## src/rtl/prio_req_ctrl_if.sv

```systemverilog
// rtl/prio_req_ctrl_if.sv - Handshake bundle between prio_req_ctrl and its environment
//
// Groups the event inputs, the priority-circuit request/grant loop, the
// service handshake and the sticky error flags.
//   master : the controller side (drives req, svc_*, flags)
//   slave  : the environment side (drives ev, grant, idle, svc_ack, flag_clr)
interface prio_req_ctrl_if;
    logic [7:0] ev;
    logic [7:0] req;
    logic [7:0] grant;
    logic       idle;
    logic       svc_valid;
    logic [2:0] svc_id;
    logic       svc_ack;
    logic       svc_done;
    logic [7:0] overrun;
    logic       to_err;
    logic       proto_err;
    logic       flag_clr;

    modport master (
        input  ev, grant, idle, svc_ack, flag_clr,
        output req, svc_valid, svc_id, svc_done, overrun, to_err, proto_err
    );

    modport slave (
        output ev, grant, idle, svc_ack, flag_clr,
        input  req, svc_valid, svc_id, svc_done, overrun, to_err, proto_err
    );
endinterface

```

## src/rtl/prio_req_ctrl.sv

```systemverilog
// rtl/prio_req_ctrl.sv - Request capture and service sequencer for an 8-input priority circuit
//
// Captures event pulses into pending request bits, hands them to an external
// combinational priority circuit, and runs one service handshake per one-hot
// grant. Requests clear on ack or timeout; overrun/timeout/protocol errors are
// sticky until flag_clr.
//   clk      : rising-edge clock
//   rst_n    : asynchronous active-low reset
//   bus      : master modport of prio_req_ctrl_if
//              in  ev, grant, idle, svc_ack, flag_clr
//              out req, svc_valid, svc_id, svc_done, overrun, to_err, proto_err
module prio_req_ctrl #(
    parameter int TIMEOUT = 16,
    parameter int TO_W    = 5
) (
    input  logic              clk,
    input  logic              rst_n,
    prio_req_ctrl_if.master   bus
);

    typedef enum logic {
        ST_IDLE    = 1'b0,
        ST_SERVICE = 1'b1
    } state_t;

    localparam logic [TO_W-1:0] CNT_LAST = TO_W'(TIMEOUT - 1);

    state_t          state_q, state_d;
    logic [TO_W-1:0] cnt_q, cnt_d;
    logic [2:0]      svc_id_q, svc_id_d;
    logic            svc_done_q, svc_done_d;
    logic [7:0]      req_q, req_d;
    logic [7:0]      overrun_q, overrun_d;
    logic            to_err_q, to_err_d;
    logic            proto_err_q, proto_err_d;

    logic [7:0]      clr;
    logic [2:0]      grant_idx;
    logic            to_set;
    logic            proto_set;

    always_ff @(posedge clk or negedge rst_n) begin
        if (!rst_n) begin
            state_q     <= ST_IDLE;
            cnt_q       <= '0;
            svc_id_q    <= '0;
            svc_done_q  <= 1'b0;
            req_q       <= '0;
            overrun_q   <= '0;
            to_err_q    <= 1'b0;
            proto_err_q <= 1'b0;
        end else begin
            state_q     <= state_d;
            cnt_q       <= cnt_d;
            svc_id_q    <= svc_id_d;
            svc_done_q  <= svc_done_d;
            req_q       <= req_d;
            overrun_q   <= overrun_d;
            to_err_q    <= to_err_d;
            proto_err_q <= proto_err_d;
        end
    end

    always_comb begin
        grant_idx = 3'd0;
        for (int k = 0; k < 8; k++) begin
            if (bus.grant[k]) grant_idx = 3'(k);
        end
    end

    always_comb begin
        state_d    = state_q;
        cnt_d      = cnt_q;
        svc_id_d   = svc_id_q;
        svc_done_d = 1'b0;
        clr        = '0;
        to_set     = 1'b0;
        proto_set  = 1'b0;

        case (state_q)
            ST_IDLE: begin
                if (!bus.idle) begin
                    if ($onehot(bus.grant)) begin
                        svc_id_d = grant_idx;
                        cnt_d    = '0;
                        state_d  = ST_SERVICE;
                    end else begin
                        proto_set = 1'b1;
                    end
                end
            end
            ST_SERVICE: begin
                // Ack is checked first so an ack on the last timeout cycle
                // still completes normally.
                if (bus.svc_ack) begin
                    clr        = 8'b1 << svc_id_q;
                    svc_done_d = 1'b1;
                    state_d    = ST_IDLE;
                end else if (cnt_q == CNT_LAST) begin
                    clr     = 8'b1 << svc_id_q;
                    to_set  = 1'b1;
                    state_d = ST_IDLE;
                end else begin
                    cnt_d = cnt_q + TO_W'(1);
                end
            end
            default: state_d = ST_IDLE;
        endcase

        // An event on the clearing edge re-arms the request and is not an overrun.
        req_d       = (req_q & ~clr) | bus.ev;
        overrun_d   = (bus.flag_clr ? 8'h00 : overrun_q) | (bus.ev & req_q & ~clr);
        to_err_d    = (bus.flag_clr ? 1'b0 : to_err_q) | to_set;
        proto_err_d = (bus.flag_clr ? 1'b0 : proto_err_q) | proto_set;
    end

    assign bus.req       = req_q;
    assign bus.svc_valid = (state_q == ST_SERVICE);
    assign bus.svc_id    = svc_id_q;
    assign bus.svc_done  = svc_done_q;
    assign bus.overrun   = overrun_q;
    assign bus.to_err    = to_err_q;
    assign bus.proto_err = proto_err_q;

endmodule

```

## src/flat_wrapper.sv

```systemverilog
// flat-port wrapper written by rule: the top's interface ports become plain ports
module prio_req_ctrl_flat 
#(
    parameter int TIMEOUT = 16,
    parameter int TO_W    = 5
)
  (clk, rst_n, bus_ev, bus_grant, bus_idle, bus_svc_ack, bus_flag_clr, bus_req, bus_svc_valid, bus_svc_id, bus_svc_done, bus_overrun, bus_to_err, bus_proto_err);
  prio_req_ctrl_if bus_i ();
  input  logic clk;
  input  logic rst_n;
  input wire logic [$bits(bus_i.ev)-1:0] bus_ev;
  input wire logic [$bits(bus_i.grant)-1:0] bus_grant;
  input wire logic [$bits(bus_i.idle)-1:0] bus_idle;
  input wire logic [$bits(bus_i.svc_ack)-1:0] bus_svc_ack;
  input wire logic [$bits(bus_i.flag_clr)-1:0] bus_flag_clr;
  output wire logic [$bits(bus_i.req)-1:0] bus_req;
  output wire logic [$bits(bus_i.svc_valid)-1:0] bus_svc_valid;
  output wire logic [$bits(bus_i.svc_id)-1:0] bus_svc_id;
  output wire logic [$bits(bus_i.svc_done)-1:0] bus_svc_done;
  output wire logic [$bits(bus_i.overrun)-1:0] bus_overrun;
  output wire logic [$bits(bus_i.to_err)-1:0] bus_to_err;
  output wire logic [$bits(bus_i.proto_err)-1:0] bus_proto_err;
  assign bus_i.ev = bus_ev;
  assign bus_i.grant = bus_grant;
  assign bus_i.idle = bus_idle;
  assign bus_i.svc_ack = bus_svc_ack;
  assign bus_i.flag_clr = bus_flag_clr;
  assign bus_req = bus_i.req;
  assign bus_svc_valid = bus_i.svc_valid;
  assign bus_svc_id = bus_i.svc_id;
  assign bus_svc_done = bus_i.svc_done;
  assign bus_overrun = bus_i.overrun;
  assign bus_to_err = bus_i.to_err;
  assign bus_proto_err = bus_i.proto_err;
  prio_req_ctrl #(.TIMEOUT(TIMEOUT), .TO_W(TO_W)) u_core (.clk(clk), .rst_n(rst_n), .bus(bus_i));
endmodule
```

## config.mk

```make
export PLATFORM = ihp-sg13g2
export DESIGN_NAME = prio_req_ctrl_flat
export DESIGN_NICKNAME = d
export VERILOG_FILES = /design/src/rtl/prio_req_ctrl_if.sv /design/src/rtl/prio_req_ctrl.sv /design/src/flat_wrapper.sv
export SDC_FILE = /design/constraint.sdc
export NUM_CORES = 1
export LEC_CHECK = 0
export ABC_AREA = 1
export ABC_CLOCK_PERIOD_IN_PS = 1900
export BUFFER_PORTS_ARGS = -buffer_cell sg13g2_buf_2
export CELL_PAD_IN_SITES_DETAIL_PLACEMENT = 1
export CELL_PAD_IN_SITES_GLOBAL_PLACEMENT = 1
export CORE_UTILIZATION = 44
export DETAILED_ROUTE_END_ITERATION = 12
export PLACE_DENSITY_LB_ADDON = 0.12
export SETUP_SLACK_MARGIN = 0.15
export SYNTH_ARGS = -nofsm -noshare
export SYNTH_HDL_FRONTEND = slang
export SYNTH_SLANG_ARGS = --single-unit
```

## constraint.sdc

```tcl
create_clock -name clk -period 1.9 [get_ports clk]
set_input_delay 0.095 -clock clk [delete_from_list [all_inputs] [get_ports clk]]
set_output_delay 0.095 -clock clk [all_outputs]
set_load 0.01 [all_outputs]
```

---- Word-level counts from Yosys, hierarchy flattened ----
Cells that the tools add are included.
storage, ports and cells
  logic and storage cells ................. 66
  flip-flop bits (word level) ............. 28
  output and inout port bits .............. 23
cells by class
  bitwise gates (word level) .............. 10
  add/sub/neg operators ................... 8
  muxes and demuxes ....................... 31
  eq/ne operators ......................... 6
  reduce and logical (&&, ||, !) cells .... 2
  shift operators ......................... 1
operator list
  kind                                                                     count
  8-bit two-way mux                                                        4
  8-bit bitwise AND                                                        3
  5-bit two-way mux                                                        4
  8-bit bitwise OR                                                         2
  1-bit two-way mux                                                        15
  4-bit adder                                                              3
  3-bit two-way mux                                                        4
  5-bit one-hot mux with 2 select lines                                    1
  1-bit by 1-bit adder with 2-bit output                                   4
  8-bit NOT                                                                1
  1-bit by 3-bit << shifter with 8-bit output, first input constant        1
  2-bit inequality test, second input constant                             3
  5-bit by 1-bit adder with 5-bit output, second input constant            1
  5-bit by 4-bit equality test with 1-bit output, second input constant    1
  4-bit by 1-bit equality test with 1-bit output, second input constant    1
  2-bit two-way mux                                                        2
  4-bit AND reduction                                                      1
  3-bit AND reduction                                                      1
  2-bit by 1-bit inequality test with 1-bit output, second input constant  1
  1-bit NOT                                                                2
  1-bit bitwise OR                                                         2
  1-bit one-hot mux with 2 select lines                                    1

---- Longest topological paths before layout ----
Gate-level depths: netlist of run 1.
  word-level depth ........................ 8
  mapped depth ............................ 10
  mapped depth without buffers ............ 10

---- Least setup slack after synthesis of run 1 ----
OpenSTA, ideal clock, no wires.
  kind .................................... register to register
  start ................................... register u_core.state_q, in the netlist u_core.bus.svc_valid
  end ..................................... register u_core.req_q[0], in the netlist u_core.bus.req[0]
  required time ........................... 1.781 ns
  arrival time ............................ 0.775 ns
  stages on the path, launching flop included .. 7
  path slack .............................. 1.006 ns
  cell sequence ........................... dfrbpq_1 -> nand2b_1 -> nor3_2 -> nor2_2 -> inv_4 -> a21oi_2 -> or2_1
on the way
  cells in the longest elaborated chain, start to end .. 4
ends and longest elaborated chain
  what                       RTL line              source
  start, declared            prio_req_ctrl.sv:28   state_t state_q, state_d;
  start signal, assigned     prio_req_ctrl.sv:53   state_q <= state_d;
  8-bit two-way mux          prio_req_ctrl.sv:80   case (state_q)
  8-bit NOT                  prio_req_ctrl.sv:111  req_d = (req_q & ~clr) | bus.ev;
  8-bit bitwise AND          prio_req_ctrl.sv:111
  8-bit bitwise OR           prio_req_ctrl.sv:111
  named net u_core.req_d[0]  prio_req_ctrl.sv:32   logic [7:0] req_q, req_d;
  end signal, assigned       prio_req_ctrl.sv:57   req_q <= req_d;
  end, declared              prio_req_ctrl.sv:32
The timed path passes the listed nets, and every way through them passes these cells.
A chain may end at the register's enable or synchronous reset.

---- Final worst setup path of run 1 ----
  start ................................... register u_core.cnt_q[0]
  end ..................................... register u_core.cnt_q[3]
on the way
  cells in the longest elaborated chain, start to end .. 4
  elaborated cells on any way between the ends .. 7
ends and longest elaborated chain
  what                                    RTL line              source
  start, declared                         prio_req_ctrl.sv:29   logic [TO_W-1:0] cnt_q, cnt_d;
  start signal, assigned                  prio_req_ctrl.sv:54   cnt_q <= cnt_d;
  5-bit by 1-bit adder with 5-bit output  prio_req_ctrl.sv:104  cnt_d = cnt_q + TO_W'(1);
  5-bit two-way mux                       prio_req_ctrl.sv:99   end else if (cnt_q == CNT_LAST) begin
  5-bit two-way mux                       prio_req_ctrl.sv:95   if (bus.svc_ack) begin
  5-bit one-hot mux with 2 select lines   prio_req_ctrl.sv:80
Several ways; a longest one is shown, not always the timed one. The select of a mux whose other input is x is not followed.

==> results of run 1 <==
[cells by family after synthesis]
| family | count (synthesis) | synth area share (%) |
|---|---|---|
| flops | 28 | 50.84 |
| buf+inv | 36 | 7.801 |
| compound gates | 27 | 10.69 |
| xor+xnor | 5 | 2.690 |
| simple gates | 85 | 27.98 |
[worst max-delay path, stage by stage, from the launching register on]
cell and delay (ns):
dfrbpq_1 0.22, nand3_1 0.19, nor3_2 0.15, nor2_2 0.10, nand2_2 0.10, nand3_1 0.13, nand2_2 0.05
[worst min-delay path by stage]
stage / start / endpoint / slack [ns] / cells after the start
3_3_place_gp: bus_flag_clr / u_core.bus.overrun[7]$_DFF_PN0_ / 0.25 / 2
3_5_place_dp: bus_flag_clr / u_core.bus.overrun[7]$_DFF_PN0_ / 0.26 / 2
6_report: bus_flag_clr / u_core.bus.to_err$_DFF_PN0_ / 0.06 / 2
4_1_cts: bus_flag_clr / u_core.bus.overrun[7]$_DFF_PN0_ / 0.05 / 2
2_1_floorplan: rst_n / u_core.bus.overrun[0]$_DFF_PN0_ / 0.19 / 0
5_1_grt: bus_flag_clr / u_core.bus.to_err$_DFF_PN0_ / 0.05 / 2
[registers in the layout (all words and copies together) (netlist names)]
register and cells:
u_core.bus.overrun 8, u_core.bus.proto_err 1, u_core.bus.req 8, u_core.bus.svc_done 1
u_core.bus.svc_id 3, u_core.bus.svc_valid 1, u_core.bus.to_err 1, u_core.cnt_q 5
[per-stage QoR]
step	total power [uW]	std cells	instance area, sq um
2_1_floorplan	1144	181	2698
3_3_place_gp	1269	228	3117
3_5_place_dp	1284	228	3117
4_1_cts	1501	233	3190
5_1_grt	1567	233	3190
6_report	1484	233	3190
[cells in the final DEF, fill, tap and decap left out]
| cell type | synthesis | final |
|---|---|---|
| nand4_1 | 1 | 1 |
| inv_2 | 4 | 4 |
| a21oi_1 | 4 | 4 |
| nor2_2 | 3 | 3 |
| nand2_1 | 25 | 25 |
| xnor2_1 | 2 | 2 |
| nand3_1 | 12 | 12 |
| a21oi_2 | 8 | 8 |
| o21ai_1 | 15 | 15 |
| inv_4 | 1 | 1 |
| nand2b_1 | 5 | 5 |
| nand2_2 | 13 | 13 |
| dfrbpq_1 | 28 | 28 |
| nor2_1 | 7 | 7 |
| nor3_2 | 1 | 1 |
| nor2b_2 | 1 | 1 |
| inv_1 | 30 | 30 |
| nor3_1 | 9 | 9 |
| xor2_1 | 3 | 3 |
| buf_1 | 1 | 5 |
| buf_4 | 0 | 5 |
| or2_1 | 8 | 8 |
| buf_2 | 0 | 43 |
[power by group through the flow]
stage / sequential (uW) / clock [uW] / combinational (uW)
floorplan: 962 / 0 / 182
global placement: 955 / 0 / 314
detailed placement: 959 / 0 / 325
CTS: 952 / 222 / 328
global route: 963 / 240 / 363
finish: 951 / 213 / 320
[final cells by class]
| type | count | area [sq um] |
|---|---|---|
| Multi-Input combinational cell | 117 | 1116 |
| Inverter | 35 | 203.2 |
| Clock buffer | 5 | 72.58 |
| Sequential cell | 28 | 1372 |
| Timing Repair Buffer | 48 | 426.4 |
| Fill cell | 438 | 2689 |
[layer usage]
layer / track usage, % / share of wire [%]
Metal2: 16.31 / 60
Metal3: 8.570 / 39
Metal4: 0 / 0.74
Metal5: 0 / 0
==> key figures, run 1 <==
Run status
  – Status: finished, final reports clean

CTS
  – Root buf cell: buf_4
  – CTS Hold Buffers Added: 0
  – Post-CTS sizing: 0
  – Number of clock sinks: 28
  – Worst-path clk slew: approximately 0.05 ns
  – Clk buf depth: 2
  – CTS tree: done
  – Clock latency at the later pin of the worst-skew pair: about 0.19 ns
  – CTS H-tree lvls: 2
  – Total CTS buffers: 5
  – Post-CTS Setup Repair Bufs: 0

GRT
  – GRT Overall Usage: about 6%
  – Vias in the first global route: 1,386
  – Global-route wire length before repair: 8503 um
  – Initial antenna violation count: 0
  – Grt ovf: 0
  – Largest net degree at the start of global routing: 9

Finish
  – Area Growth Syn to Fin: 18.22%
  – # diodes: 0
  – # nets final: 256
  – Final Util: 54.26%
  – Ratio of cells with drive above 1 in the final layout: 33.91%

Floorplan
  – I/O pin count: 44
  – Die span in x: 113.3 um
  – Die area: 0.01284 sq mm
  – Initial core utilization: 45.90%
  – Core box area: 0.005879 sq mm
  – FP Rows: 20
  – Chip Height: 113.3 um
  – Tap cells: 0

Drt
  – DR vias: 1,252
  – Initial DRC Count: 44
  – Avg WL per Cell: between 20 and 25 um
  – Routed wl Metal4: 39 um
  – Routed Antenna Nets: 0
  – Via density per instance: about 5.4
  – WL Metal2: 3160 um
  – Final WL: ~5200 um
  – DRT Pass-1 Iters: 4
  – DRC Markers: 0
  – WL Metal3: 2048 um

Synth
  – Synth top area share: 50.84%
  – Mapped cell area: 0.002698 sq mm
  – Syn avg cell area: 14.91 sq um
  – Post-Syn Instances: between 150 and 200
  – #FFs+latches synth: 28
  – Top cells by count, synth: inv_1 (30), dfrbpq_1 (28), nand2_1 (25)
  – Ys flop type: dfrbpq_1
  – Top area cells in the synthesized netlist: dfrbpq_1 (51%), nand2_1 (6.7%), inv_1 (6.1%)
  – Synth Net Count: between 200 and 250
  – Sequential area share after synthesis: between 50% and 60%
  – Netlist cell types: 21
  – Number of synthesis warnings: 1
  – Yosys top cell by area: dfrbpq_1
  – Most instantiated library cell after synthesis: inv_1

STA
  – Setup ws final: 0.8589 ns
  – Finish-stage setup viols: 0
  – Max transition margin: around nine tenths
  – Max-fanout violation count: 0
  – Fin Hold WS: 0.05542 ns
  – RSZ-0062 raised after global routing: no
  – Setup total negative slack: 0 ns
  – Fin crit period: 1.041 ns
  – Final Hold Viols: 0
  – Worst-Margin Slew: ~0.26 ns
  – Fin Clk Skew: ~0.0025 ns
  – Max-slew violations: 0
  – Max Freq: 960.6 MHz
  – Final worst path period share: 54.79%

Pwr
  – Leak: approximately 0.16 uW
  – Sw Pwr: 367.7 uW
  – PwrDens: 465.3 mW/mm^2
  – Sw Ratio: 24.78%
  – Clk pwr share: 14.3%
  – Part of the power in combinational logic: 21.6%
  – Peak VDD IR: 1800 uV
  – Sequential Power Share: around 64%
  – Internal power: 1116 uW

Setup path
  – CP startpoint: u_core.cnt_q[0]$_DFFE_PN0P_
  – R2r startpoint: u_core.cnt_q[0]$_DFFE_PN0P_
  – Crit Path Max Fanout: 7
  – CP required: 1.98 ns
  – Reg2reg end: u_core.cnt_q[3]$_DFFE_PN0P_
  – CP Launch Type: flop
  – Worst setup path endpoint: u_core.cnt_q[3]$_DFFE_PN0P_
  – Worst setup EP type: flop
  – Worst path arrival time: 1.12 ns
  – FF-to-FF setup slack: 0.86 ns
  – Worst Reg-to-Reg Cells: 6
  – Crit Path Class: reg -> reg

Min path
  – Hold Path Class: in -> reg

Placed design
  – GPL Wtd Cong: 0.4733
  – IO buf count: between 40 and 50
  – Dpl hpwl: 4358 um
  – Setup WS pre-CTS: 0.8602 ns

Run
  – Maxcap violations: 0
(Power assumes the default switching activity.)
==> run 2, diff against run 1 <==
--- a/config.mk
+++ b/config.mk
@@ -6,11 +6,11 @@
 export NUM_CORES = 1
 export LEC_CHECK = 0
 export ABC_AREA = 1
-export ABC_CLOCK_PERIOD_IN_PS = 1900
+export ABC_CLOCK_PERIOD_IN_PS = 1000
 export BUFFER_PORTS_ARGS = -buffer_cell sg13g2_buf_2
 export CELL_PAD_IN_SITES_DETAIL_PLACEMENT = 1
 export CELL_PAD_IN_SITES_GLOBAL_PLACEMENT = 1
-export CORE_UTILIZATION = 44
+export CORE_UTILIZATION = 40
 export DETAILED_ROUTE_END_ITERATION = 12
 export PLACE_DENSITY_LB_ADDON = 0.12
 export SETUP_SLACK_MARGIN = 0.15
==> constraint.sdc (replaced) <==
create_clock -name clk -period 1 [get_ports clk]
set_input_delay 0.05 -clock clk [delete_from_list [all_inputs] [get_ports clk]]
set_output_delay 0.05 -clock clk [all_outputs]
set_load 0.01 [all_outputs]
==> run 2 against run 1 <==
Hold slack got worse by 0.044 ns. Register-to-register slack got worse by 0.85 ns. Sequential share of layout area fell by 2.8 points. Cell area rose by 7.5%. Highest routed layer is now Metal5. Maximum frequency rose by 5.5%.
==> key figures, run 2 (synthesis results as in run 1) <==
Run status
  – Status: finished, final reports clean

Setup path
  – Crit Path Max Fanout: 6
  – CP bufs+invs: 1
  – CP Launch Type: flop
  – Worst Reg-to-Reg Cells: 8
  – Most used cell, CP: nand2_2
  – Worst path arrival time: between 1 and 1.5 ns
  – Worst path depth: 8
  – CP startpoint: u_core.cnt_q[4]$_DFFE_PN0P_
  – Crit path cell chain: nand2b_1 > nor3_2 > nor3_2 > nand3_1 > buf_2 > nand2_2 > nand2_2 > nand2_2
  – FF-to-FF setup slack: approximately 0.013 ns
  – CP delay by family, top: simple AND/OR/NAND/NOR gates
  – Slowest cell delay on critical path: approximately 0.21 ns
  – Crit Path Class: reg -> reg
  – Worst setup EP type: flop
  – Reg2reg end: u_core.cnt_q[3]$_DFFE_PN0P_
  – CP required: 1.09 ns
  – Slowest library cell on the worst path: dfrbpq_2
  – R2r startpoint: u_core.cnt_q[4]$_DFFE_PN0P_

Drt
  – DR vias: 1,380
  – Final WL: 5903 um
  – DRC Markers: 0
  – DRT Pass-1 Iters: 4
  – WL Metal3: between 2000 and 2500 um
  – Avg WL per Cell: 23.06 um
  – Routed Antenna Nets: 0
  – Routed wl Metal4: approximately 89 um
  – WL Metal2: 3546 um
  – Via density per instance: 5.391
  – Initial DRC Count: 72

GRT
  – Global-route wire length before repair: 9115 um
  – GRT Overall Usage: 6.052%
  – Routing usage on Metal4: 0%
  – Grt ovf: 0
  – Initial antenna violation count: 0
  – GRT Metal3 Usage: under 10%
  – Metal2 Track Usage GR: 17.24%
  – Busiest grt layer: Metal2
  – Vias in the first global route: 1,460
  – Largest net degree at the start of global routing: 9

CTS
  – Total CTS buffers: 5
  – Clock latency at the later pin of the worst-skew pair: 0.21 ns
  – Clk buf depth: 2
  – CTS tree: done
  – Number of clock sinks: 28
  – CTS H-tree lvls: 2
  – Root buf cell: buf_4
  – Worst-path clk slew: 0.06 ns

Floorplan
  – Tap cells: 0
  – Die span in x: 117.1 um
  – Core box area: 0.006477 sq mm
  – I/O pin count: between 40 and 50
  – FP Rows: 21
  – Initial core utilization: 41.65%
  – Chip Height: 117.1 um
  – Die area: 0.01372 sq mm

STA
  – Fin Clk Skew: 0.006400 ns
  – Setup total negative slack: 0 ns
  – Max transition margin: roughly nine tenths
  – Max-slew violations: 0
  – Max-fanout violation count: 0
  – Worst-Margin Slew: 0.2415 ns
  – Finish-stage setup viols: 0
  – RSZ-0062 raised after global routing: yes
  – Final Hold Viols: 0
  – Setup ws final: 0.01307 ns
  – Max Freq: 1013 MHz
  – Fin crit period: 0.9869 ns
  – Final worst path period share: 98.69%

Min path
  – Hold Path Class: in -> reg
  – Hold depth: 3
  – Origin of the worst min-delay path: bus_ev[3]
  – Hold EP: u_core.bus.overrun[3]$_DFF_PN0_

Placed design
  – Placed cells: 232
  – Dpl hpwl: 4407 um
  – Setup WS pre-CTS: ~0.047 ns
  – GPL Wtd Cong: 0.4683
  – DP Area: 0.003153 sq mm
  – IO buf count: 43

Pwr
  – Peak VDD IR: 3976 uV
  – Leak: 0.1844 uW
  – PwrDens: 881.8 mW/mm^2

Finish
  – # diodes: 0
  – # nets final: 276
  – Design area: 0.003429 sq mm
  – Most common cell after layout, fill and taps aside: buf_2
  – Area Growth Syn to Fin: 27.10%
  – Non-filler cells in the finished layout: 256
  – Ratio of cells with drive above 1 in the final layout: 37.50%
  – Commonest cells after routing, fill and taps aside: buf_2 (45), inv_1 (28), dfrbpq_1 (24), buf_1 (23)

Run
  – Maxcap violations: 0
[run 2: changes by cell type in the layout (fill, tap and decap cells not counted), moves of 2 or more]
cell / change
dfrbpq_1: -4
dlygate4sd3_1: +2
nand2_2: +6
nand2_1: -6
buf_2: +2
buf_1: +18
inv_2: +2
inv_1: -2
dfrbpq_2: +4
[run 2: worst max-delay path by stage]
stage	endpoint	slack, ns
floorplan	u_core.bus.req[0]$_DFF_PN0_	0.13
global placement	u_core.cnt_q[3]$_DFFE_PN0P_	0.09
detailed placement	u_core.cnt_q[3]$_DFFE_PN0P_	0.05
CTS	u_core.bus.overrun[7]$_DFF_PN0_	0.07
global route	u_core.cnt_q[3]$_DFFE_PN0P_	-0.04
finish	u_core.cnt_q[3]$_DFFE_PN0P_	0.01
[run 2: power by group]
group          internal [uW]  switching [uW]
Combinational            313             444
Sequential              1700            92.9
Clock                    219             253
Total                   2230             790
[run 2: repair_timing]
action	in CTS	in global routing
gates resized for setup	2	10
endpoints found under the hold margin	1	1
setup buffers	9	5
hold buffers	1	1
pin swaps	5	4
endpoints found under the setup margin	25	26
[run 2: metal layers]
layer,part of all wire (%),vias to the layer above
Metal3,38,21
Metal5,0.017,-
Metal2,60,619
Metal1,-,738
Metal4,1.5,2
[run 2: layout make-up]
cell class | count | area, sq um
Sequential cell | 28 | 1379
Timing Repair Buffer | 68 | 600.6
Clock buffer | 8 | 94.35
Inverter | 35 | 206.8
Multi-Input combinational cell | 117 | 1149
Fill cell | 467 | 3048
[run 2: metrics by stage]
step,hold WS [ns],utilization (%),power [uW]
floorplan,0.1470,-,2188
global placement,0.2085,48.68,2434
detailed placement,0.2123,48.68,2470
CTS,0.005031,51.60,2973
global route,0.000004496,52.94,3188
finish,0.01096,52.94,3024
[run 2: tightest hold or removal path: cells and delay by family]
kind	cells	cell delay, ns
buffers and inverters	1	0.07
and+or+nand+nor	1	0.03
AOI/OAI and AO/OA	1	0.04
==> run 3, diff against run 2 <==
==> constraint.sdc (replaced) <==
create_clock -name clk -period 1 [get_ports clk]
set_input_delay 0.1 -clock clk [delete_from_list [all_inputs] [get_ports clk]]
set_output_delay 0.1 -clock clk [all_outputs]
set_load 0.01 [all_outputs]
==> run 3 against run 2 <==
Die area is the same. Largest power group unchanged. Hold slack better by 0.044 ns. Sequential cell count unchanged. Non-clock buffer count fell by 3. Critical endpoint is now u_core.bus.req[6]$_DFF_PN0_.
==> key figures, run 3 (synthesis results as in run 1) <==
CTS
  – Number of clock sinks: 28
  – Worst-path clk slew: ~0.050 ns
  – Clock latency at the later pin of the worst-skew pair: 0.20 ns
  – Clk buf depth: 2
  – CTS H-tree lvls: 2
  – Total CTS buffers: 5
  – CTS tree: done
  – Root buf cell: buf_4

Placed design
  – GPL Wtd Cong: 0.4730
  – IO buf count: 43
  – Placed cells: 232
  – Dpl hpwl: about 4500 um
  – DP Area: 0.003153 sq mm

Drt
  – DRT Pass-1 Iters: 4
  – Via density per instance: 5.209
  – Avg WL per Cell: 22.70 um
  – Routed Antenna Nets: 0
  – Final WL: around 5700 um
  – Initial DRC Count: 91
  – DRC Markers: 0
  – DR vias: around 1.3k

Min path
  – Hold Path Class: in -> reg
  – Origin of the worst min-delay path: bus_flag_clr

GRT
  – Global-route wire length before repair: 9043 um
  – Initial antenna violation count: 0
  – Largest net degree at the start of global routing: 9
  – Vias in the first global route: about 1.4k
  – Grt ovf: 0
  – GRT Overall Usage: under 10%

Setup path
  – R2r startpoint: u_core.cnt_q[1]$_DFFE_PN0P_
  – CP delay by family, top: simple AND/OR/NAND/NOR gates
  – CP required: 1.09 ns
  – Crit Path Max Fanout: 8
  – CP Launch Type: flop
  – Worst path arrival time: 1.01 ns
  – Crit Path Class: reg -> reg
  – Slowest library cell on the worst path: dfrbpq_2
  – Slowest cell delay on critical path: 0.19 ns
  – CP startpoint: u_core.cnt_q[1]$_DFFE_PN0P_
  – CP bufs+invs: 1
  – Worst setup EP type: flop
  – Crit path cell chain: nand3_1 > nor3_2 > nor2_2 > inv_4 > a21oi_2 > or2_1

STA
  – Max-slew violations: 0
  – Worst-Margin Slew: 0.2277 ns
  – Max-fanout violation count: 0
  – Fin Clk Skew: about 0.0027 ns
  – RSZ-0062 raised after global routing: yes
  – Final worst path period share: 92.59%
  – Max Freq: 1080 MHz
  – Final Hold Viols: 0
  – Max transition margin: 90.92%
  – Finish-stage setup viols: 0
  – Fin crit period: approximately 0.93 ns

Floorplan
  – FP Rows: 21
  – I/O pin count: 44
  – Initial core utilization: 41.65%
  – Tap cells: 0
  – Core box area: 0.006477 sq mm
  – Chip Height: 117.1 um
  – Die span in x: 117.1 um
  – Die area: 0.01372 sq mm

Finish
  – # diodes: 0
  – Ratio of cells with drive above 1 in the final layout: between 30% and 40%
  – Non-filler cells in the finished layout: 253
  – Design area: about 0.0034 sq mm
  – Register Area: approximately 0.0014 sq mm
  – Fillers: 479
  – Area Growth Syn to Fin: 26.77%
  – # nets final: 273
  – Most common cell after layout, fill and taps aside: buf_2
  – Commonest cells after routing, fill and taps aside: buf_2 (43), inv_1 (28), buf_1 (23), dfrbpq_1 (23), nand2_2 (21)
  – Multi-input logic area: 0.001165 sq mm

Pwr
  – Sw Ratio: 25.75%
  – Peak VDD IR: 5074 uV
  – Sequential Power Share: 60.0%
  – Leak: 0.1823 uW
  – Internal power: ~2200 uW
  – PwrDens: 875.2 mW/mm^2
  – Part of the power in combinational logic: between 20% and 30%
  – Clk pwr share: about 16%
  – Sw Pwr: 770.8 uW

Run
  – Maxcap violations: 0

Run status
  – Status: finished, final reports clean
-- run 3: timing repair --
| item | CTS | global route |
|---|---|---|
| hold endpoints to repair | 0 | 0 |
| hold buffers | 0 | 0 |
| gates resized for setup | 6 | 13 |
| pin swaps | 2 | 9 |
| endpoints found under the setup margin | 22 | 26 |
| setup buffers | 9 | 4 |
-- run 3: power by group through the flow --
| stage | Sequential [uW] | Combinational [uW] | Clock (uW) |
|---|---|---|---|
| detailed placement | 1830 | 644 | 0 |
| global route | 1810 | 822 | 523 |
| floorplan | 1840 | 350 | 0 |
| CTS | 1800 | 701 | 475 |
| finish | 1800 | 733 | 464 |
| global placement | 1820 | 615 | 0 |
-- run 3: layout make-up --
cell class,count,share of cell area (%)
clock buffers,8,2.759
inverters,35,6.048
multi-input cells,117,34.06
flip-flops and latches,28,40.37
repair buffers,65,16.76
-- run 3: routing by layer --
layer	track usage, %	wire, um
Metal5	0	0
Metal2	16.48	3478
Metal4	0	75
Metal3	8.187	2191
-- run 3: per-stage QoR --
step           hold slack, ns  total power (uW)  worst slack [ns]  utilization, %  TNS [ns]
2_1_floorplan          0.1970              2188            0.1251               -         0
3_3_place_gp           0.2578              2438           0.04989           48.68         0
3_5_place_dp           0.2648              2478          -0.01591           48.68  -0.03078
4_1_cts               0.04807              2975           0.05693           51.43         0
5_1_grt               0.04449              3156          0.001007           52.80         0
6_report              0.05507              2993           0.07406           52.80         0
-- run 3: worst paths after layout --
kind	cells after the start	to	slack, ns
min reg2reg	2	u_core.bus.overrun[6]$_DFF_PN0_	0.29
min	2	u_core.bus.overrun[5]$_DFF_PN0_	0.06
max	6	u_core.bus.req[6]$_DFF_PN0_	0.07
min in group asynchronous	1	u_core.bus.svc_valid$_DFF_PN0_	0.15
max reg2reg	6	u_core.bus.req[6]$_DFF_PN0_	0.07
max in group asynchronous	2	u_core.bus.req[1]$_DFF_PN0_	0.55
